===== src/rtl/top_level_pkg.sv =====
// ---------------------------------------------------------------------------
// top_level_pkg
// Shared definitions for the binary16 -> int16 conversion program.
//   - state_t   : controller states
//   - addresses : where the float is read from and the integer written to
//   - flt2int() : combinational float-to-integer conversion
// Optional feature macro: FLT2INT_SIGN_EN
//   defined     -> negative floats give negative integers (saturating at INT_MIN)
//   not defined -> the sign bit is ignored and the magnitude is returned
// ---------------------------------------------------------------------------
package top_level_pkg;

    typedef enum logic [2:0] {
        HALT,
        ARM,
        RD_HI,
        RD_LO,
        CALC,
        WR_HI,
        WR_LO
    } state_t;

    localparam logic [7:0]  FLT_ADDR = 8'd4;
    localparam logic [7:0]  INT_ADDR = 8'd6;
    localparam int          BIAS     = 15;
    localparam int          FRAC_W   = 10;
    localparam logic [15:0] INT_MAX  = 16'h7FFF;
    localparam logic [15:0] INT_MIN  = 16'h8000;

    // Exponent at which the 11-bit significand is already an integer
    // (value = M * 2^(E - EXP_UNITY)).
    localparam logic [4:0]  EXP_UNITY = 5'(BIAS + FRAC_W);
    // First exponent whose smallest value (1024 * 2^5) no longer fits in 15 bits.
    localparam logic [4:0]  EXP_SAT   = 5'd30;

    // Converts a binary16 pattern to a 16-bit integer, rounding half away
    // from zero and saturating large magnitudes (including inf/NaN).
    function automatic logic [15:0] flt2int(input logic [15:0] f);
        logic [4:0]  e;
        logic [10:0] m;
        logic [4:0]  s;
        logic [26:0] wide;
        logic [10:0] half;
        logic [15:0] mag;
        e    = f[14:10];
        m    = {(e != 5'd0), f[9:0]};
        s    = '0;
        wide = '0;
        half = '0;
        mag  = '0;
        if (e >= EXP_SAT) begin
            mag = INT_MAX;
        end else if (e >= EXP_UNITY) begin
            wide = {16'b0, m} << (e - EXP_UNITY);
            mag  = wide[15:0];
        end else begin
            s = EXP_UNITY - e;
            if (s > 5'd11) begin
                mag = '0;
            end else begin
                // Shift one place short so the lsb left over is the
                // first discarded bit, which is the rounding increment.
                half = m >> (s - 5'd1);
                mag  = {5'b0, half >> 1} + {15'b0, half[0]};
            end
        end
`ifdef FLT2INT_SIGN_EN
        if (f[15]) begin
            if (e >= EXP_SAT) begin
                return INT_MIN;
            end
            return ~mag + 16'd1;
        end
        return mag;
`else
        return mag;
`endif
    endfunction

endpackage


===== src/rtl/data_mem.sv =====
// ---------------------------------------------------------------------------
// data_mem
// 256 x 8 single-port data memory: combinational read, synchronous write.
// Contents are never reset.
// Ports:
//   i_clk   : clock, rising edge
//   i_we    : write enable
//   i_addr  : byte address (read and write)
//   i_wdata : write data
//   o_rdata : read data at i_addr
// ---------------------------------------------------------------------------
module data_mem (
    input  logic       i_clk,
    input  logic       i_we,
    input  logic [7:0] i_addr,
    input  logic [7:0] i_wdata,
    output logic [7:0] o_rdata
);

    logic [7:0] core [0:255];

    // Write port; the array is left unreset so a reset never disturbs data.
    always_ff @(posedge i_clk) begin
        if (i_we) begin
            core[i_addr] <= i_wdata;
        end
    end

    assign o_rdata = core[i_addr];

endmodule


===== src/rtl/top_level.sv =====
// ---------------------------------------------------------------------------
// top_level
// Reads a binary16 float from data memory bytes 4/5, converts it to a
// 16-bit integer (round half away from zero, saturating) and writes the
// result to bytes 6/7, then raises halt.
// Ports:
//   CLK   : clock, rising edge
//   Reset : asynchronous, active-high
//   start : request; memory is loaded while it is high, the run begins
//           when it drops
//   halt  : high while idle / done
// Optional feature macro: FLT2INT_SIGN_EN (signed conversion, see package)
// ---------------------------------------------------------------------------
module top_level
    import top_level_pkg::*;
(
    input  logic CLK,
    input  logic Reset,
    input  logic start,
    output logic halt
);

    state_t      r_state;
    state_t      w_nextState;
    logic [7:0]  r_floatHi;
    logic [7:0]  r_floatLo;
    logic [15:0] r_int;
    logic        r_halt;

    logic        w_memWe;
    logic [7:0]  w_memAddr;
    logic [7:0]  w_memWdata;
    logic [7:0]  w_memRdata;

    data_mem data_mem (
        .i_clk   (CLK),
        .i_we    (w_memWe),
        .i_addr  (w_memAddr),
        .i_wdata (w_memWdata),
        .o_rdata (w_memRdata)
    );

    // State register.
    always_ff @(posedge CLK or posedge Reset) begin
        if (Reset) begin
            r_state <= HALT;
        end else begin
            r_state <= w_nextState;
        end
    end

    // Sequencing and memory port control. Each memory access gets its own
    // state because the memory has a single port.
    always_comb begin
        w_nextState = r_state;
        w_memWe     = 1'b0;
        w_memAddr   = FLT_ADDR;
        w_memWdata  = 8'h00;
        case (r_state)
            HALT: begin
                if (start) begin
                    w_nextState = ARM;
                end
            end
            ARM: begin
                if (!start) begin
                    w_nextState = RD_HI;
                end
            end
            RD_HI: begin
                w_memAddr   = FLT_ADDR;
                w_nextState = RD_LO;
            end
            RD_LO: begin
                w_memAddr   = FLT_ADDR + 8'd1;
                w_nextState = CALC;
            end
            CALC: begin
                w_nextState = WR_HI;
            end
            WR_HI: begin
                w_memWe     = 1'b1;
                w_memAddr   = INT_ADDR;
                w_memWdata  = r_int[15:8];
                w_nextState = WR_LO;
            end
            WR_LO: begin
                w_memWe     = 1'b1;
                w_memAddr   = INT_ADDR + 8'd1;
                w_memWdata  = r_int[7:0];
                w_nextState = HALT;
            end
            default: begin
                w_nextState = HALT;
            end
        endcase
    end

    // Datapath registers. halt is registered and only re-asserts one cycle
    // after the FSM is back in HALT, so the flag trails the last write by a
    // full clock and drops on the same edge that accepts a new request.
    always_ff @(posedge CLK or posedge Reset) begin
        if (Reset) begin
            r_floatHi <= 8'h00;
            r_floatLo <= 8'h00;
            r_int     <= 16'h0000;
            r_halt    <= 1'b1;
        end else begin
            r_halt <= (r_state == HALT) && !start;
            case (r_state)
                RD_HI:   r_floatHi <= w_memRdata;
                RD_LO:   r_floatLo <= w_memRdata;
                CALC:    r_int     <= flt2int({r_floatHi, r_floatLo});
                default: ;
            endcase
        end
    end

    assign halt = r_halt;

endmodule


===== config.mk =====
export PLATFORM = ihp-sg13g2
export DESIGN_NAME = top_level
export DESIGN_NICKNAME = d
export VERILOG_FILES = /design/src/rtl/top_level_pkg.sv /design/src/rtl/data_mem.sv /design/src/rtl/top_level.sv
export SDC_FILE = /design/constraint.sdc
export NUM_CORES = 1
export LEC_CHECK = 0
export BUFFER_PORTS_ARGS = -buffer_cell sg13g2_buf_2
export CAP_MARGIN = 0
export CORE_AREA = 22 22 85 88
export CTS_BUF_LIST = sg13g2_buf_2 sg13g2_buf_4 sg13g2_buf_8
export DETAILED_ROUTE_END_ITERATION = 7
export DIE_AREA = 0 0 107 110
export GPL_TIMING_DRIVEN = 0
export SLEW_MARGIN = 20
export SYNTH_ARGS = -nofsm -noshare
export SYNTH_HDL_FRONTEND = slang
export SYNTH_SLANG_ARGS = --single-unit

===== constraint.sdc =====
create_clock -name CLK -period 0.9 [get_ports CLK]
set_clock_uncertainty 0.1 [all_clocks]
set_input_delay 0.18 -clock CLK [delete_from_list [all_inputs] [get_ports CLK]]
set_output_delay 0.18 -clock CLK [all_outputs]
set_load 0.02 [all_outputs]

Yosys cells after proc, flatten, opt, wreduce, memory -nomap -nowiden
Index checks and enable logic that the tools add are counted.
Widths: inputs -> output; s select.
{ "totals": {"inputBits": 3, "regBits": 4, "output_inout_bits": 1, "elab_cells": 16} }
{ "op_classes": {"n_mux": 3, "reduce_logical": 4, "eq_ne": 7} }
{ "op_table": {"columns": ["cell", "n"], "rows": [
  ["$pmux 3 s6", 1],
  ["$eq 3x2->1 const B", 2],
  ["$eq 3x3->1 const B", 2],
  ["$mux 3", 2],
  ["$ne 2x2->1 const B", 2],
  ["$eq 3x1->1 const B", 1],
  ["$logic_not 3->1", 1],
  ["$reduce_and 2->1", 1],
  ["$logic_and 1x1->1", 1],
  ["$logic_not 1->1", 1]
]} }

Logic depth before layout (Yosys ltp)
Gate-level depths: netlist (run 1).
{ "logic_depth": {"ltp_word": 3, "mapped_depth": 3, "ltp_nobuf": 3} }

Worst setup path after synthesis (run 1)
OpenSTA, ideal clock, no wires.
{ "synth_path": {"kind": "register to register", "from": "reg r_state[1]", "to": "reg r_state[0]", "path_slack_ns": 0.252, "arrival_ns": 0.421, "t_required_ns": 0.672, "path_buffers": 0, "stages_incl_launch_ff": 4, "path_cell_list": "dfrbpq_1 > nand2b_1 > a21o_1 > o21ai_1"} }
{ "synth_via": {"elab_chain_len": 3, "elab_cells_between_ends": 10} }
{ "synth_rtl": {"columns": ["element", "line_no", "text"], "rows": [
  ["from (decl)", "top_level.sv:23", "state_t r_state;"],
  ["from (signal assigned)", "top_level.sv:48", "r_state <= w_nextState;"],
  ["$eq 3x1->1 / $logic_not 3->1 (equally long branches)", "top_level.sv:59", "case (r_state)"],
  ["$ne 2x2->1 (no line)", null, null],
  ["$reduce_and 2->1 (no line)", null, null]
]} }
Several ways; a longest one is shown, not always the timed one.
A chain may end at the register's enable or synchronous reset.

Final worst setup path (run 1)
Same ends and word-level chain as after synthesis.

==> flow_summary_export.csv, run 1 <==
group,metric,value,unit
clocking,cts_tree,"done",
clocking,clk_pin_slew,0.03,ns
finish,final_nets,30,
hold_path,hold_class,"in2reg",
clocking,cts_sinks,4,
power_and_ir_drop,vdd_drop_max,0.449,mV
timing,worst_hold_slack,0.142,ns
synthesis,seq_area_frac_synth,60.7,%
timing,slew_headroom,95.5,%
clocking,cts-root-buf,"buf_2",
placement,gp_congestion,0.453,
synthesis,synth_area_per_cell,17.0,sq um
setup_path,startpoint_type,"register",
grt,grt_pass1_vias,120,
clocking,cts_setup_buffers,0,
grt,grt.total_usage,0.701,%
finish,drive_above_1_share,24.0,%
placement,numPortBuffers,3,
clocking,cts_buffers,3,
clocking,htree_num_levels,1,
drt,vias,112,
drt,ant_nets,0,
drt,drt_iter0_drc,7,
clocking,ctsHoldBuffers,0,
drt,drc,0,
finish,fin_cells,25,
power_and_ir_drop,power.leakage,227,nW
synthesis,netlist_instances,19,
grt,grt_pass1_wl,741,um
grt,grt_max_degree,8,
drt,via_per_inst,4.48,
synthesis,yosys.area.top_type,"dfrbpq_1",
drt,routed_wl,487,um
setup_path,arrival,0.62,ns
placement,hpwl,423,um
floorplan,num_tap_cells,0,
floorplan,die_w,107,um
clocking,clockBufferDepth,2,
clocking,clk_latency,0.14,ns
synthesis,syn_nets,22,
timing,setup_viol,0,
placement,postPlaceCellArea,350,sq um
timing,period_needed,0.715,ns
finish,regArea,196,sq um
drt,wire_per_inst,19.5,um
setup_path,crit_path_end_kind,"register",
timing,drv_slew,0,
finish,filler_cell_count,319,
grt,antenna_found_initial,0,
synthesis,synth_area,323,sq um
floorplan,dieArea,11800,sq um
placement,placed_cells,22,
finish,area_growth,16.9,%
floorplan,ios,4,
drt,first_pass_iters,3,
synthesis,synth.distinct_cells,8,
floorplan,initial_core_util,7.99,%
synthesis,ys_ff_latch,4,
setup_path,crit_fanout,7,
timing,fin_crit_sh,79.4,%
grt,overflow,0,
finish,diodes,0,
finish,design_area,377,sq um
synthesis,synth.area.top_cells,"dfrbpq_1 61%, o21ai_1 11%, nand2b_1 8.4%, inv_1 5.1%, nand2_1 4.5%",
timing,setup_tns,0,ns
synthesis,synth_top_area_share,60.7,%
timing,drv_fanout,0,
setup_path,critPathKind,"reg2reg",
timing,grt_setup_unrepaired,"no",
timing,hold_violations,0,
synthesis,synth_warnings,1,
floorplan,dieHeight,110,um
status,status,"finished clean",
power_and_ir_drop,powerDensity,1630,nW/um^2
flow_run,drv_cap,0,
floorplan,design.core.area,4040,sq um
timing,fmax,1400,MHz
timing,worst_slew_pin_slew,0.112,ns
clocking,post_cts_resized,0,
floorplan,num_rows,17,
finish,multi_input_area,111,sq um
setup_path,required,0.81,ns
## cell type report
class / instances / area share [%]
Multi-Input combinational cell: 12 / 29.3
Timing Repair Buffer: 3 / 7.21
Sequential cell: 4 / 51.9
Inverter: 3 / 4.33
Clock buffer: 3 / 7.21
## critical path: stages, from the launching register on
cell,delay (ns)
dfrbpq_1,0.22
nand2b_1,0.11
a21o_1,0.12
o21ai_1,0.04
## report_power, final
part | internal (W) | switching [W] | total [W]
Clock | 0.0000648 | 0.0000411 | 0.000106
Sequential | 0.000341 | 0.0000497 | 0.000390
Combinational | 0.0000668 | 0.0000515 | 0.000118
Total | 0.000472 | 0.000142 | 0.000615
## synth_stat cells
| master | number |
|---|---|
| nand2b_1 | 3 |
| a21o_1 | 1 |
| o21ai_1 | 4 |
| nor2_1 | 1 |
| dfrbpq_1 | 4 |
| nand2_1 | 2 |
| inv_1 | 3 |
| nand3b_1 | 1 |
## cell usage in the layout, fill, tap and decap left out, drive strengths merged
master and count:
a21o 1, buf 6, dfrbpq 4, inv 3
nand2 2, nand2b 3, nand3b 1, nor2 1
o21ai 4
## logic make-up after synthesis
logic type | count (synthesis) | synth area share (%)
flops | 4 | 60.7
simple gates | 7 | 19.1
buf+inv | 3 | 5.06
compound gates | 5 | 15.2
## registers in the layout, indices dropped and copies added, names as in the netlist
register  cells
r_state       3
halt          1
## metal layers
metal	share of wire, %	wire (um)	track usage, %	vias to the layer above
Metal5	0	0	0	-
Metal4	1.0	5	0	0
Metal3	39	190	0.796	2
Metal2	60	291	2.17	34
Metal1	-	-	-	76
## through the flow
| stage | worst slack [ns] | utilization, % | total power, W |
|---|---|---|---|
| after floorplan | 0.252 | - | 0.000474 |
| after global placement | 0.222 | 8.67 | 0.000503 |
| after detailed placement | 0.184 | 8.67 | 0.000515 |
| after CTS | 0.176 | 9.34 | 0.000623 |
| after global routing | 0.139 | 9.34 | 0.000659 |
| final | 0.185 | 9.34 | 0.000615 |
## path summary, 6_finish.rpt
| path | cells past startpoint | end | from | slack, ns |
|---|---|---|---|---|
| hold reg to reg | 1 | r_state[2] | r_state[2] | 0.24 |
| setup / recovery | 3 | r_state[0] | r_state[1] | 0.19 |
| min in group asynchronous | 2 | r_state[2] | Reset | 0.21 |
| hold / removal | 3 | halt | start | 0.14 |
| max in group asynchronous | 2 | r_state[1] | Reset | 0.47 |
| setup reg to reg | 3 | r_state[0] | r_state[1] | 0.19 |
Power figures use the tool's default switching activity.
==> run 2, diff against run 1 <==
--- a/config.mk
+++ b/config.mk
@@ -5,6 +5,7 @@
 export SDC_FILE = /design/constraint.sdc
 export NUM_CORES = 1
 export LEC_CHECK = 0
+export ABC_AREA = 1
 export BUFFER_PORTS_ARGS = -buffer_cell sg13g2_buf_2
 export CAP_MARGIN = 0
 export CORE_AREA = 22 22 85 88
==> constraint.sdc (replaced) <==
create_clock -name CLK -period 0.8 [get_ports CLK]
set_clock_uncertainty 0.1 [all_clocks]
set_input_delay 0.16 -clock CLK [delete_from_list [all_inputs] [get_ports CLK]]
set_output_delay 0.16 -clock CLK [all_outputs]
set_load 0.02 [all_outputs]
==> flow_summary_export.csv, run 2 <==
group,metric,value,unit
status,status,"finished clean",
timing,setup_tns,0,ns
floorplan,initial_core_util,8.44,%
setup_path,reg2reg_from,"r_state[1]",
clocking,cts-root-buf,"buf_2",
synthesis,synth.area.top_cells,"dfrbpq_1 57%, nand2_1 8.5%, nand3_1 8.0%, inv_1 4.8%, inv_2 4.3%",
finish,diodes,0,
clocking,cts_sinks,4,
synthesis,synth_warnings,1,
setup_path,required,0.54,ns
clocking,cts_setup_buffers,0,
drt,vias,148,
grt,use_metal2,2.12,%
timing,fmax,1470,MHz
clocking,htree_num_levels,1,
power_and_ir_drop,power.leakage,227,nW
finish,final_util,9.79,%
setup_path,startpoint_type,"register",
synthesis,seq_area_frac_synth,57.4,%
synthesis,yosys-top-cells-count,"4 x dfrbpq_1, 4 x nand2_1, 3 x inv_1, 3 x nand3_1, 2 x inv_2",
clocking,clk_pin_slew,0.03,ns
clocking,ctsHoldBuffers,0,
finish,layout_common_cells,"6 x buf_2, 4 x nand2_1, 4 x dfrbpq_1",
setup_path,max_stage_delay,0.17,ns
grt,grt_util_metal3,1.34,%
timing,slew_headroom,95.3,%
setup_path,path_cells,"inv_1, buf_2",
placement,numPortBuffers,3,
finish,largest_register,"r_state",
drt,first_pass_iters,2,
grt,overflow,0,
floorplan,num_tap_cells,0,
drt,drc,0,
drt,ant_nets,0,
hold_path,hold_end,"r_state[0]",
floorplan,dieHeight,110,um
synthesis,synth_area,341,sq um
floorplan,ios,4,
setup_path,critPathKind,"reg2out",
synthesis,synth.distinct_cells,11,
synthesis,synth_top_area_share,57.4,%
drt,via_per_inst,5.29,
timing,fin_crit_sh,85.1,%
setup_path,reg2reg_to,"r_state[0]",
grt,antenna_found_initial,0,
setup_path,cp_slowest_cell,"dfrbpq_1",
synthesis,netlist_instances,22,
grt,grt_pass1_vias,147,
placement,gp_congestion,0.456,
floorplan,die_w,107,um
clocking,cts_buffers,3,
timing,drv_fanout,0,
drt,drt_iter0_drc,18,
grt,grt_pass1_wl,900,um
timing,grt_setup_unrepaired,"no",
finish,area_growth,16.0,%
setup_path,crit_fanout,1,
hold_path,hold_class,"in2reg",
hold_path,hold_depth,3,
timing,drv_slew,0,
placement,hpwl,477,um
finish,filler_cell_count,316,
timing,hold_violations,0,
finish,layout_commonest_cell,"buf_2",
power_and_ir_drop,vdd_drop_max,0.588,mV
synthesis,ys_ff_latch,4,
grt,grt.total_usage,0.845,%
grt,top_usage_layer,"Metal2",
clocking,cts_tree,"done",
clocking,clk_latency,0.14,ns
drt,routed_wl,591,um
grt,grt_max_degree,5,
power_and_ir_drop,powerDensity,1880,nW/um^2
timing,period_needed,0.681,ns
synthesis,yosys.area.top_type,"dfrbpq_1",
clocking,clockBufferDepth,2,
setup_path,regToRegSetupSlack,0.13,ns
setup_path,reg2regPathDepth,4,
flow_run,drv_cap,0,
clocking,post_cts_resized,0,
floorplan,num_rows,17,
synthesis,synth_flop_cell,"dfrbpq_1",
drt,wire_per_inst,21.1,um
setup_path,arrival,0.42,ns
floorplan,dieArea,11800,sq um
finish,drive_above_1_share,35.7,%
floorplan,design.core.area,4040,sq um
finish,largest_reg_flops,3,
timing,setup_viol,0,
timing,worst_slew_pin_slew,0.118,ns
synthesis,synth_area_per_cell,15.5,sq um
setup_path,cp.depth,2,
setup_path,crit_family,"flip-flops",
setup_path,crit_path_end_kind,"primary output",
synthesis,syn_nets,25,
hold_path,min_from,"start",
setup_path,crit_buf_inv,2,
grt,gr-usage-metal4,0,%
finish,final_nets,33,
[run 2: final cells by class]
class	instances	area (sq um)	area share, %
Clock buffer	3	27.2	6.88
Timing Repair Buffer	3	27.2	6.88
Sequential cell	4	196	49.5
Multi-Input combinational cell	12	103	26.1
Inverter	6	41.7	10.6
[run 2: worst max-delay path by stage]
| stage | from | end | slack (ns) |
|---|---|---|---|
| finish | halt | halt | 0.12 |
| global route | halt | halt | 0.08 |
| CTS | halt | halt | 0.11 |
| detailed placement | r_state[1] | r_state[0] | 0.13 |
| global placement | r_state[1] | r_state[2] | 0.17 |
| floorplan | r_state[1] | r_state[2] | 0.20 |
[run 2: power by group]
part	internal [W]	switching (W)
clock network	0.0000731	0.0000505
registers	0.000389	0.0000502
logic	0.0000692	0.000111
total	0.000532	0.000212
[run 2: tightest hold or removal path, stage by stage]
cell	delay (ns)
buf_2	0.06
nand3_1	0.04
nand2_1	0.05
[run 2: layer usage]
metal   wire [um]  share of wire (%)  vias up
Metal1          -                  -       84
Metal2        293                 50       62
Metal3        292                 49        2
Metal4          5               0.85        0
Metal5          0                  0        -
[run 2: kinds of logic after synthesis]
group / synth area share, %
and+or+nand+nor: 25.0
DFF: 57.4
buffers and inverters: 12.2
AOI/OAI and AO/OA: 5.32
[run 2: stage by stage]
stage          instance area (sq um)  instances  hold WS, ns  total power (W)  worst slack, ns
2_1_floorplan                    341         22        0.169         0.000566            0.203
3_3_place_gp                     368         25        0.217         0.000604            0.168
3_5_place_dp                     368         25        0.221         0.000626            0.134
4_1_cts                          396         28        0.115         0.000748            0.107
5_1_grt                          396         28        0.127         0.000784           0.0765
6_report                         396         28        0.113         0.000744            0.119
